## src/rtl/button_event_gen.sv

```systemverilog
// Turns the debounced button level into one-cycle press / release / long-press /
// auto-repeat pulses, plus a held level. All outputs are registered.
module button_event_gen #(
  parameter int LONG_PRESS_TIME = 50_000_000,
  parameter int REPEAT_PERIOD   = 10_000_000
) (
  input  logic       clk,
  input  logic       rst,
  input  logic       btn,
  input  logic       repeat_en,
  output logic       press_pulse,
  output logic       release_pulse,
  output logic       long_press_pulse,
  output logic       repeat_pulse,
  output logic       held,
  output logic [1:0] dbg_state_o
);

  localparam int MAX_T = (LONG_PRESS_TIME > REPEAT_PERIOD) ? LONG_PRESS_TIME : REPEAT_PERIOD;
  localparam int CW    = (MAX_T > 2) ? $clog2(MAX_T) : 1;
  localparam logic [CW-1:0] LP_LAST  = CW'(LONG_PRESS_TIME - 1);
  localparam logic [CW-1:0] REP_LAST = CW'(REPEAT_PERIOD - 1);

  typedef enum logic [1:0] {
    WAIT_RELEASE = 2'd0,
    IDLE         = 2'd1,
    PRESSED      = 2'd2,
    HELD         = 2'd3
  } state_t;

  state_t        state_q, state_d;
  logic [CW-1:0] cnt_q, cnt_d;
  logic          press_q, press_d;
  logic          release_q, release_d;
  logic          long_q, long_d;
  logic          repeat_q, repeat_d;
  logic          held_q, held_d;

  // State register; outputs are registered alongside it.
  always_ff @(posedge clk) begin
    if (!rst) begin
      state_q   <= WAIT_RELEASE;
      cnt_q     <= '0;
      press_q   <= 1'b0;
      release_q <= 1'b0;
      long_q    <= 1'b0;
      repeat_q  <= 1'b0;
      held_q    <= 1'b0;
    end else begin
      state_q   <= state_d;
      cnt_q     <= cnt_d;
      press_q   <= press_d;
      release_q <= release_d;
      long_q    <= long_d;
      repeat_q  <= repeat_d;
      held_q    <= held_d;
    end
  end

  // Next state and counter. The counter restarts on every state change.
  always_comb begin
    state_d = state_q;
    cnt_d   = cnt_q;
    case (state_q)
      WAIT_RELEASE: begin
        cnt_d = '0;
        if (!btn) state_d = IDLE;
      end
      IDLE: begin
        cnt_d = '0;
        if (btn) state_d = PRESSED;
      end
      PRESSED: begin
        if (!btn) begin
          state_d = IDLE;
          cnt_d   = '0;
        end else if (cnt_q == LP_LAST) begin
          state_d = HELD;
          cnt_d   = '0;
        end else begin
          cnt_d = cnt_q + 1'b1;
        end
      end
      HELD: begin
        if (!btn) begin
          state_d = IDLE;
          cnt_d   = '0;
        end else if (!repeat_en) begin
          cnt_d = '0;
        end else if (cnt_q == REP_LAST) begin
          cnt_d = '0;
        end else begin
          cnt_d = cnt_q + 1'b1;
        end
      end
      default: begin
        state_d = WAIT_RELEASE;
        cnt_d   = '0;
      end
    endcase
  end

  // Pulse decode; a release on the same edge suppresses long/repeat naturally
  // because those branches require btn = 1.
  always_comb begin
    press_d   = 1'b0;
    release_d = 1'b0;
    long_d    = 1'b0;
    repeat_d  = 1'b0;
    case (state_q)
      IDLE:    press_d = btn;
      PRESSED: begin
        release_d = !btn;
        long_d    = btn && (cnt_q == LP_LAST);
      end
      HELD: begin
        release_d = !btn;
        repeat_d  = btn && repeat_en && (cnt_q == REP_LAST);
      end
      default: ;
    endcase
    held_d = (state_d == PRESSED) || (state_d == HELD);
  end

  assign press_pulse      = press_q;
  assign release_pulse    = release_q;
  assign long_press_pulse = long_q;
  assign repeat_pulse     = repeat_q;
  assign held             = held_q;
  assign dbg_state_o      = state_q;

endmodule

```

## config.mk

```make
export PLATFORM = asap7
export DESIGN_NAME = button_event_gen
export DESIGN_NICKNAME = d
export VERILOG_FILES = /design/src/rtl/button_event_gen.sv
export SDC_FILE = /design/constraint.sdc
export NUM_CORES = 1
export LEC_CHECK = 0
export BUFFER_PORTS_ARGS = -buffer_cell BUFx2_ASAP7_75t_R
export CAP_MARGIN = 20
export CORE_MARGIN = 2
export CORE_UTILIZATION = 40
export CORNER = BC
export CTS_BUF_LIST = BUFx8_ASAP7_75t_R
export CTS_CLUSTER_SIZE = 28
export DETAILED_ROUTE_END_ITERATION = 7
export PLACE_DENSITY_LB_ADDON = 0.25
export SYNTH_ARGS = -nofsm -noshare
export SYNTH_HDL_FRONTEND = slang
export SYNTH_SLANG_ARGS = --single-unit
```

## constraint.sdc

```tcl
# times in ps, capacitances in fF
create_clock -name clk -period 250 [get_ports clk]
set_input_delay 12.5 -clock clk [delete_from_list [all_inputs] [get_ports clk]]
set_output_delay 12.5 -clock clk [all_outputs]
set_load 2 [all_outputs]
```

==> results of run 1 <==
[synth_stat cells, drive strengths merged]
library cell  number  share of area, %
AND2               9               5.6
AND3              20               8.6
AND4               4               1.8
AND5               1              0.52
AO21               1              0.39
AO221              1              0.65
AOI21              2               1.0
AOI22              1              0.65
BUF                5               2.9
DFFHQN            32                42
INV               15               2.9
NAND2             16               6.3
NOR2               2              0.78
NOR3               2               1.4
OA211              2               1.0
OAI21              6               3.1
OR2                7               2.7
OR3               16               6.3
OR4               12               5.5
OR5                3               1.6
XNOR2              2               1.5
XOR2               4               2.9
[registers in the layout, summed over array words and instances (netlist names)]
signal and flops:
cnt_q 26, dbg_state_o 2, long_press_pulse 1, press_pulse 1
release_pulse 1, repeat_pulse 1
[worst register-to-register path, stage delays in order, from the launching register on]
cell      delay, ps
DFFHQNx1         48
OR4x1            41
OR4x1            47
OR4x1            37
XOR2x2           27
AND2x4           13
[power by group through the flow]
stage	clock network [W]	registers, W	logic [W]
2_1_floorplan	0	0.000201	0.00000616
3_3_place_gp	0	0.000201	0.00000928
3_5_place_dp	0	0.000201	0.00000935
4_1_cts	0.000169	0.000196	0.0000102
5_1_grt	0.000176	0.000196	0.0000108
6_report	0.000168	0.000196	0.0000102
[area by class of cell]
class	count	area [µm²]
clock inverters	3	0.175
flip-flops and latches	32	9.33
fillers	276	28.4
multi-input cells	111	11.7
repair buffers	16	1.21
clock buffers	5	0.875
inverters	15	0.656
well taps	54	1.57
[path summary, 6_finish.rpt]
path | from | slack (ps) | cells past startpoint | endpoint
setup reg to reg | cnt_q[1] | 31 | 5 | cnt_q[25]
hold / removal | rst | 8 | 3 | release_pulse
setup / recovery | cnt_q[1] | 31 | 5 | cnt_q[25]
hold reg to reg | dbg_state_o[1] | 43 | 1 | dbg_state_o[1]
[placed cells by master, fill, tap and decap left out, drive strengths merged, types with 2 or more instances in the layout]
| cell | netlist | routed |
|---|---|---|
| DFFHQN | 32 | 32 |
| BUF | 5 | 21 |
| AND3 | 20 | 20 |
| INV | 15 | 18 |
| NAND2 | 16 | 16 |
| OR3 | 16 | 16 |
| OR4 | 12 | 12 |
| AND2 | 9 | 9 |
| OR2 | 7 | 7 |
| OAI21 | 6 | 6 |
| AND4 | 4 | 4 |
| XOR2 | 4 | 4 |
| OR5 | 3 | 3 |
| NOR3 | 2 | 2 |
| AOI21 | 2 | 2 |
| NOR2 | 2 | 2 |
| OA211 | 2 | 2 |
| XNOR2 | 2 | 2 |
[repair_timing]
action,4_1_cts,5_1_grt
hold endpoints to repair,3,0
setup endpoints to repair,0,0
hold buffers,3,0
[cells by family (layout without fill, tap and decap cells)]
group | count (synthesis) | in the layout | share of synthesized area (%)
buf+inv | 20 | 39 | 5.87
compound gates | 13 | 13 | 6.91
flops | 32 | 32 | 41.7
simple gates | 92 | 92 | 41.1
xor+xnor | 6 | 6 | 4.37
[routing by layer]
layer | wire [µm] | share of wire, % | GRT usage (%)
M2 | 161 | 45 | 8.06
M3 | 166 | 47 | 6.34
M4 | 22 | 6.2 | 1.64
M5 | 5 | 1.4 | 0.920
M6 | 0 | 0 | 0
M7 | 0 | 0 | 0
[metrics by stage]
step | hold WS (ps) | power (W) | cell area (µm²) | utilization, % | cells
global route | 8.56 | 0.000382 | 25.5 | 47.4 | 236
detailed placement | 33.4 | 0.000211 | 24.3 | 45.0 | 225
finish | 7.96 | 0.000373 | 25.5 | 47.4 | 236
global placement | 33.0 | 0.000211 | 24.3 | 45.0 | 225
CTS | 7.68 | 0.000375 | 25.5 | 47.4 | 236
floorplan | 13.0 | 0.000208 | 22.4 | - | 163
==> qor.csv, run 1 <==
metric,value,unit
Initial Utilization,41.5,%
post-synthesis sequential area ratio,41.7,%
pwr/cell area,14600,nW/µm²
Area Growth Syn to Fin,14.2,%
worst-path maximum fanout,9,
slew margin rel.,85.6,%
final hold viol count,0,
crit path cell chain,"OR4x1, OR4x1, OR4x1, XOR2x2, AND2x4",
switching power,0.0000797,W
clock group share of total power,44.9,%
Die Y,11.5,µm
fmax,4560,MHz
Sw Share,21.3,%
setup repair bufs after CTS,0,
Post-Syn Area,22.4,µm²
Final Max Slew Viols,0,
pre-CTS WS,24.3,ps
floorplan row count,27,
syn_area_per_cell,0.137,µm²
CTS Buf Count,5,
share of cells above drive strength 1,32.4,%
Routed WL,356,µm
crit path time final,219,ps
RSZ-0062 raised after global routing,no,
Max clock buf depth,2,
Int Pwr,0.000294,W
Sum Neg Setup Slack,0,ps
Core Box Area,53.9,µm²
clk sinks,32,
Resized Gates After CTS,0,
I/O pin cnt,11,
vias post-DR,1417,
antenna cells,0,
outcome,"complete, no violations",
Slew @ Worst Pin,46.0,ps
Clock Skew,2.00,ps
Seq pwr share,52.4,%
VDD IR max,0.00289,V
cell count after synthesis,163,
Synthesis Warnings,1,
#FFs+latches synth,32,
worst min path class,in -> reg,
MaxCap Viol Count,0,
Overflow after GRT,0,
Leak,15.4,nW
Chip Width,11.5,µm
vias in the first global route,1384,
"Slowest-stage cell, CP",DFFHQNx1,
Worst path max stage delay,48,ps
CP startpoint kind,register,
crit end category,register,
critical path class,reg -> reg,
Vias/cell,6.00,
fin crit share,87.7,%
htree depth,2,
clk root buf,BUFx8,
TritonCTS clock tree,done,
wire per inst,1.51,µm
clock latency at the later pin of the worst-skew pair,36,ps
GP Congestion,0.550,
post-DP HPWL,266,µm
DR iter-0 viols,67,
Total GRT Usage,3.48,%
first drt pass iteration count,4,
port bufs,10,
critical path's top delay family,simple AND/OR/NAND/NOR gates,
CP required,279,ps
post-route ant nets,0,
final net count,185,
worst path bufs/invs,0,
Most common cell on crit path,OR4x1,
die area,132,µm²
synth unique cells,27,
first-pass GRT wire length,620,µm
arrival time worst endpoint,248,ps
Synthesized Nets,167,
largest net degree at the start of global routing,19,
Setup Viol. Count Final,0,
Worst-path clk slew,11,ps
DRC Markers,0,
final setup margin,30.7,ps
combinational power share,2.7,%
No activity file was read; power rests on OpenSTA's default activity.
==> inputs of run 2 (changes only) <==
--- a/config.mk
+++ b/config.mk
@@ -10,7 +10,6 @@
 export CORE_MARGIN = 2
 export CORE_UTILIZATION = 40
 export CORNER = BC
-export CTS_BUF_LIST = BUFx8_ASAP7_75t_R
 export CTS_CLUSTER_SIZE = 28
 export DETAILED_ROUTE_END_ITERATION = 7
 export PLACE_DENSITY_LB_ADDON = 0.25
==> run 2 against run 1 <==
Effect of this change: first-iteration DRC count is 21% higher; non-clock buffer count stayed put; routed wire length is 0.28% higher.
==> qor.csv, run 2 (same netlist as run 1, synthesis figures left out) <==
metric,value,unit,change
vias in the first global route,1362,,-1.6%
clock latency at the later pin of the worst-skew pair,38,ps,+2 ps
M2 WL,160,µm,-0.62%
Leak,15.1,nW,-2.1%
worst path bufs/invs,0,,unchanged
GP Congestion,0.550,,unchanged
pwr/cell area,13200,nW/µm²,-9.7%
antenna cells,0,,unchanged
wire per inst,1.51,µm,+0.28%
CTS Buf Count,5,,unchanged
die area,132,µm²,unchanged
clk sinks,32,,unchanged
CP startpoint kind,register,,
slew margin rel.,85.1,%,-0.49 points
final hold viol count,0,,unchanged
TritonCTS clock tree,done,,
worst min path class,in -> reg,,
critical path class,reg -> reg,,
Area Growth Syn to Fin,12.8,%,
RSZ-0062 raised after global routing,no,,
combinational power share,3.1,%,+0.4 points
CP required,280,ps,about the same
Chip Width,11.5,µm,unchanged
Core Box Area,53.9,µm²,unchanged
Worst path max stage delay,51,ps,+3 ps
crit path time final,225,ps,+5.23 ps
htree depth,2,,unchanged
Routed WL,357,µm,+0.28%
Vias/cell,6.07,,+1.1%
floorplan row count,27,,unchanged
"commonest cells after routing, fill and taps aside","32 x DFFHQNx1, 19 x BUFx2, 16 x NAND2x1",,
Sum Neg Setup Slack,0,ps,unchanged
Setup Viol. Count Final,0,,unchanged
Final Max Slew Viols,0,,unchanged
MaxCap Viol Count,0,,unchanged
fmax,4450,MHz,-2.3%
WL M3,167,µm,+0.60%
outcome,"complete, no violations",,
vias post-DR,1433,,+1.1%
Slew @ Worst Pin,47.6,ps,+1.57 ps
Most common cell on crit path,OR4x1,,
Initial Utilization,41.5,%,unchanged
share of cells above drive strength 1,33.0,%,+0.55 points
Die Y,11.5,µm,unchanged
first-pass GRT wire length,620,µm,unchanged
VDD IR max,0.00269,V,-7.1%
Resized Gates After CTS,0,,unchanged
Max clock buf depth,2,,unchanged
clock group share of total power,38.8,%,-6.1 points
post-DP HPWL,266,µm,unchanged
DRC Markers,0,,unchanged
first drt pass iteration count,4,,unchanged
I/O pin cnt,11,,unchanged
switching power,0.0000751,W,-5.8%
clk root buf,BUFx2,,
max FFs per register,26,,unchanged
fin crit share,89.8,%,+2.1 points
DR iter-0 viols,81,,+21%
Int Pwr,0.000258,W,-12%
port bufs,10,,unchanged
Worst-path clk slew,24,ps,+13 ps
post-route ant nets,0,,unchanged
most flop-heavy register,cnt_q,,
DR WL M4,24,µm,+9.1%
Sw Share,22.5,%,+1.2 points
Seq pwr share,58.1,%,+5.7 points
Overflow after GRT,0,,unchanged
crit end category,register,,
"most common cell after layout, fill and taps aside",DFFHQNx1,,
worst-path maximum fanout,9,,unchanged
critical path's top delay family,simple AND/OR/NAND/NOR gates,,
crit path cell chain,"OR4x1, OR4x1, OR4x1, XOR2x2, AND2x4",,
Clock Skew,3.20,ps,+1.20 ps
largest net degree at the start of global routing,19,,unchanged
arrival time worst endpoint,255,ps,+6 ps
"Slowest-stage cell, CP",DFFHQNx1,,
post-layout util,46.8,%,-0.57 points
Total GRT Usage,3.48,%,unchanged
final net count,185,,unchanged
==> run 2: path summary, 6_finish.rpt <==
path	start	cells past startpoint	to	slack, ps
setup reg to reg	cnt_q[1]	5	cnt_q[25]	25
hold / removal	rst	3	release_pulse	3
hold reg to reg	dbg_state_o[1]	1	dbg_state_o[1]	43
setup / recovery	cnt_q[1]	5	cnt_q[25]	25
==> run 2: metal layers <==
| layer | global-route usage, % | vias to the layer above | part of all wire, % |
|---|---|---|---|
| M1 | - | 603 | - |
| M2 | 8.29 | 770 | 45 |
| M3 | 6.20 | 51 | 47 |
| M4 | 1.55 | 9 | 6.7 |
| M5 | 0.920 | 0 | 1.4 |
| M6 | 0 | 0 | 0 |
| M7 | 0 | - | 0 |
==> run 2: worst reg2reg max path, stage delays in order (launching register included) <==
cell	delay, ps
DFFHQNx1	51
OR4x1	41
OR4x1	48
OR4x1	38
XOR2x2	27
AND2x4	13
==> run 2: power by group through the flow <==
stage                     sequential [W]  clock [W]  combinational [W]
final                           0.000193   0.000129          0.0000102
after floorplan                 0.000201          0         0.00000616
after global routing            0.000194   0.000138          0.0000108
after detailed placement        0.000201          0         0.00000935
after CTS                       0.000193   0.000132          0.0000102
after global placement          0.000201          0         0.00000928
==> run 2: cell type report <==
class | instances | area (µm²)
clock buffer | 7 | 0.671
clock inverter | 1 | 0.0729
fill | 272 | 28.7
inverter | 15 | 0.656
multi-input combinational | 111 | 11.7
sequential | 32 | 9.33
tap | 54 | 1.57
timing repair buffer | 16 | 1.21
==> run 2: through the flow <==
stage / instance area [µm²] / worst slack [ps] / hold slack (ps) / cells / total power [W]
finish: 25.2 / 25.5 / 3.33 / 236 / 0.000333
global route: 25.2 / 19.6 / 2.25 / 236 / 0.000343
CTS: 25.2 / 26.4 / 2.51 / 236 / 0.000336
detailed placement: 24.3 / 24.3 / 33.4 / 225 / 0.000211
global placement: 24.3 / 28.5 / 33.0 / 225 / 0.000211
floorplan: 22.4 / 35.0 / 13.0 / 163 / 0.000208
==> run 2: what timing repair did <==
action	in CTS	in global routing
hold buffers	3	0
setup buffers	0	0
endpoints found under the hold margin	3	0
==> inputs of run 3 (changes only) <==
--- a/config.mk
+++ b/config.mk
@@ -8,7 +8,7 @@
 export BUFFER_PORTS_ARGS = -buffer_cell BUFx2_ASAP7_75t_R
 export CAP_MARGIN = 20
 export CORE_MARGIN = 2
-export CORE_UTILIZATION = 40
+export CORE_UTILIZATION = 58
 export CORNER = BC
 export CTS_CLUSTER_SIZE = 28
 export DETAILED_ROUTE_END_ITERATION = 7
==> run 3 against run 2 <==
Effect of this change: clock skew decreased by 0.26 ps; critical path type unchanged; cell count shrank 4.2%; largest cell class unchanged; sequential power about the same; highest routed layer unchanged; critical path depth unchanged; worst setup slack improved by 1.3 ps.
==> qor.csv, run 3 (same netlist as run 1, synthesis figures left out) <==
metric,value,unit,change
outcome,"complete, no violations",,
CP Launch Point,cnt_q[1],,
most flop-heavy register,cnt_q,,
Initial Utilization,61.2,%,+20 points
worst-path maximum fanout,9,,unchanged
Sum Neg Setup Slack,0,ps,unchanged
first-pass GRT wire length,566,µm,-8.7%
final setup margin,26.8,ps,+1.26 ps
MaxCap Viol Count,0,,unchanged
RSZ-0062 raised after global routing,no,,
CP startpoint kind,register,,
vias in the first global route,1388,,+1.9%
TritonCTS clock tree,done,,
crit end category,register,,
worst min path class,in -> reg,,
VDD IR max,0.00378,V,+40%
antenna cells,0,,unchanged
setup repair bufs after CTS,0,,unchanged
total power,0.000314,W,-5.7%
Core Box Area,36.6,µm²,-32%
I/O pin cnt,11,,unchanged
clk sinks,32,,unchanged
largest net degree at the start of global routing,18,,-1
worst r2r src,cnt_q[1],,
floorplan row count,22,,-19%
r2r endpoint,cnt_q[25],,
Max clock buf depth,2,,unchanged
Overflow after GRT,0,,unchanged
critical path class,reg -> reg,,
Final Max Slew Viols,0,,unchanged
Slew @ Worst Pin,46.6,ps,-0.924 ps
vias post-DR,1431,,-0.14%
Die Y,10.2,µm,-11%
die area,104,µm²,-21%
fin crit share,89.3,%,-0.50 points
crit path time final,223,ps,-1.26 ps
port bufs,10,,unchanged
hold path cells,3,,unchanged
max FFs per register,26,,unchanged
clk root buf,BUFx2,,
pre-CTS WS,26.9,ps,+2.65 ps
hold slack,4.13,ps,+0.804 ps
pwr/cell area,12700,nW/µm²,-4.1%
CP required,280,ps,about the same
Total GRT Usage,4.17,%,+0.69 points
Worst-path clk slew,22,ps,-2 ps
htree depth,2,,unchanged
DRC Markers,0,,unchanged
first drt pass iteration count,3,,-1
Hold Crit Start,btn,,
reg2reg path depth,5,,unchanged
DR iter-0 viols,50,,-38%
final net count,185,,unchanged
Area Growth Syn to Fin,11.0,%,
Clock Skew,2.94,ps,-0.265 ps
Resized Gates After CTS,0,,unchanged
"most common cell after layout, fill and taps aside",DFFHQNx1,,
slew margin rel.,85.4,%,+0.29 points
arrival time worst endpoint,253,ps,-2 ps
GP Congestion,0.482,,-12%
share of cells above drive strength 1,33.0,%,unchanged
clock latency at the later pin of the worst-skew pair,37,ps,about the same
post-route ant nets,0,,unchanged
post-route cell area,24.8,µm²,-1.6%
wire per inst,1.46,µm,-3.2%
Hold Path End,press_pulse,,
R2R setup slack,27,ps,about the same
Leak,14.9,nW,-0.95%
fmax,4480,MHz,+0.56%
CTS Buf Count,5,,unchanged
final hold viol count,0,,unchanged
"commonest cells after routing, fill and taps aside","32 x DFFHQNx1, 20 x BUFx2, 16 x NAND2x1",,
Setup Viol. Count Final,0,,unchanged
Vias/cell,6.33,,+4.3%
Routed WL,331,µm,-7.3%
post-DP HPWL,256,µm,-3.7%
placed cell area,24.0,µm²,-1.2%
Chip Width,10.2,µm,-11%
-- run 3: cell types whose count changed in the layout (fill, tap and decap cells not counted), sizes merged --
| cell | before | now |
|---|---|---|
| BUF | 23 | 24 |
| INV | 16 | 15 |
-- run 3: metal layers --
metal | wire (µm) | track usage, % | vias up
M1 | - | - | 603
M2 | 135 | 9.06 | 747
M3 | 162 | 7.93 | 68
M4 | 22 | 1.43 | 13
M5 | 10 | 1.92 | 0
M6 | 0 | 0 | 0
M7 | 0 | 0 | -
-- run 3: worst max-delay path: stages (launching register included) --
cell      delay (ps)
DFFHQNx1          51
OR4x1             40
OR4x1             47
OR4x1             36
XOR2x2            27
AND2x4            13
-- run 3: how the worst max path moves through the flow --
stage | end | slack (ps)
2_1_floorplan | cnt_q[25] | 35
3_3_place_gp | cnt_q[25] | 29
3_5_place_dp | cnt_q[25] | 27
4_1_cts | cnt_q[25] | 28
5_1_grt | cnt_q[25] | 22
6_report | cnt_q[25] | 27
-- run 3: timing repair --
action | in CTS | in global routing
hold buffers | 3 | 0
hold endpoints to repair | 3 | 0
setup endpoints to repair | 0 | 0
-- run 3: area by class of cell --
class / count / area (µm²)
timing repair buffer: 16 / 1.21
inverter: 15 / 0.656
tap: 44 / 1.28
sequential: 32 / 9.33
multi-input combinational: 111 / 11.7
clock buffer: 8 / 0.627
fill: 198 / 11.7
-- run 3: metrics by stage --
step / util [%] / instances
4_1_cts: 67.9 / 226
3_3_place_gp: 65.6 / 215
3_5_place_dp: 65.6 / 215
6_report: 67.9 / 226
5_1_grt: 67.9 / 226
2_1_floorplan: - / 163
-- run 3: power breakdown --
| group | internal [W] | switching, W | leakage [nW] |
|---|---|---|---|
| clock network | 0.0000466 | 0.0000639 | 0.391 |
| registers | 0.000193 | 0.00000103 | 5.28 |
| logic | 0.00000443 | 0.00000558 | 9.28 |
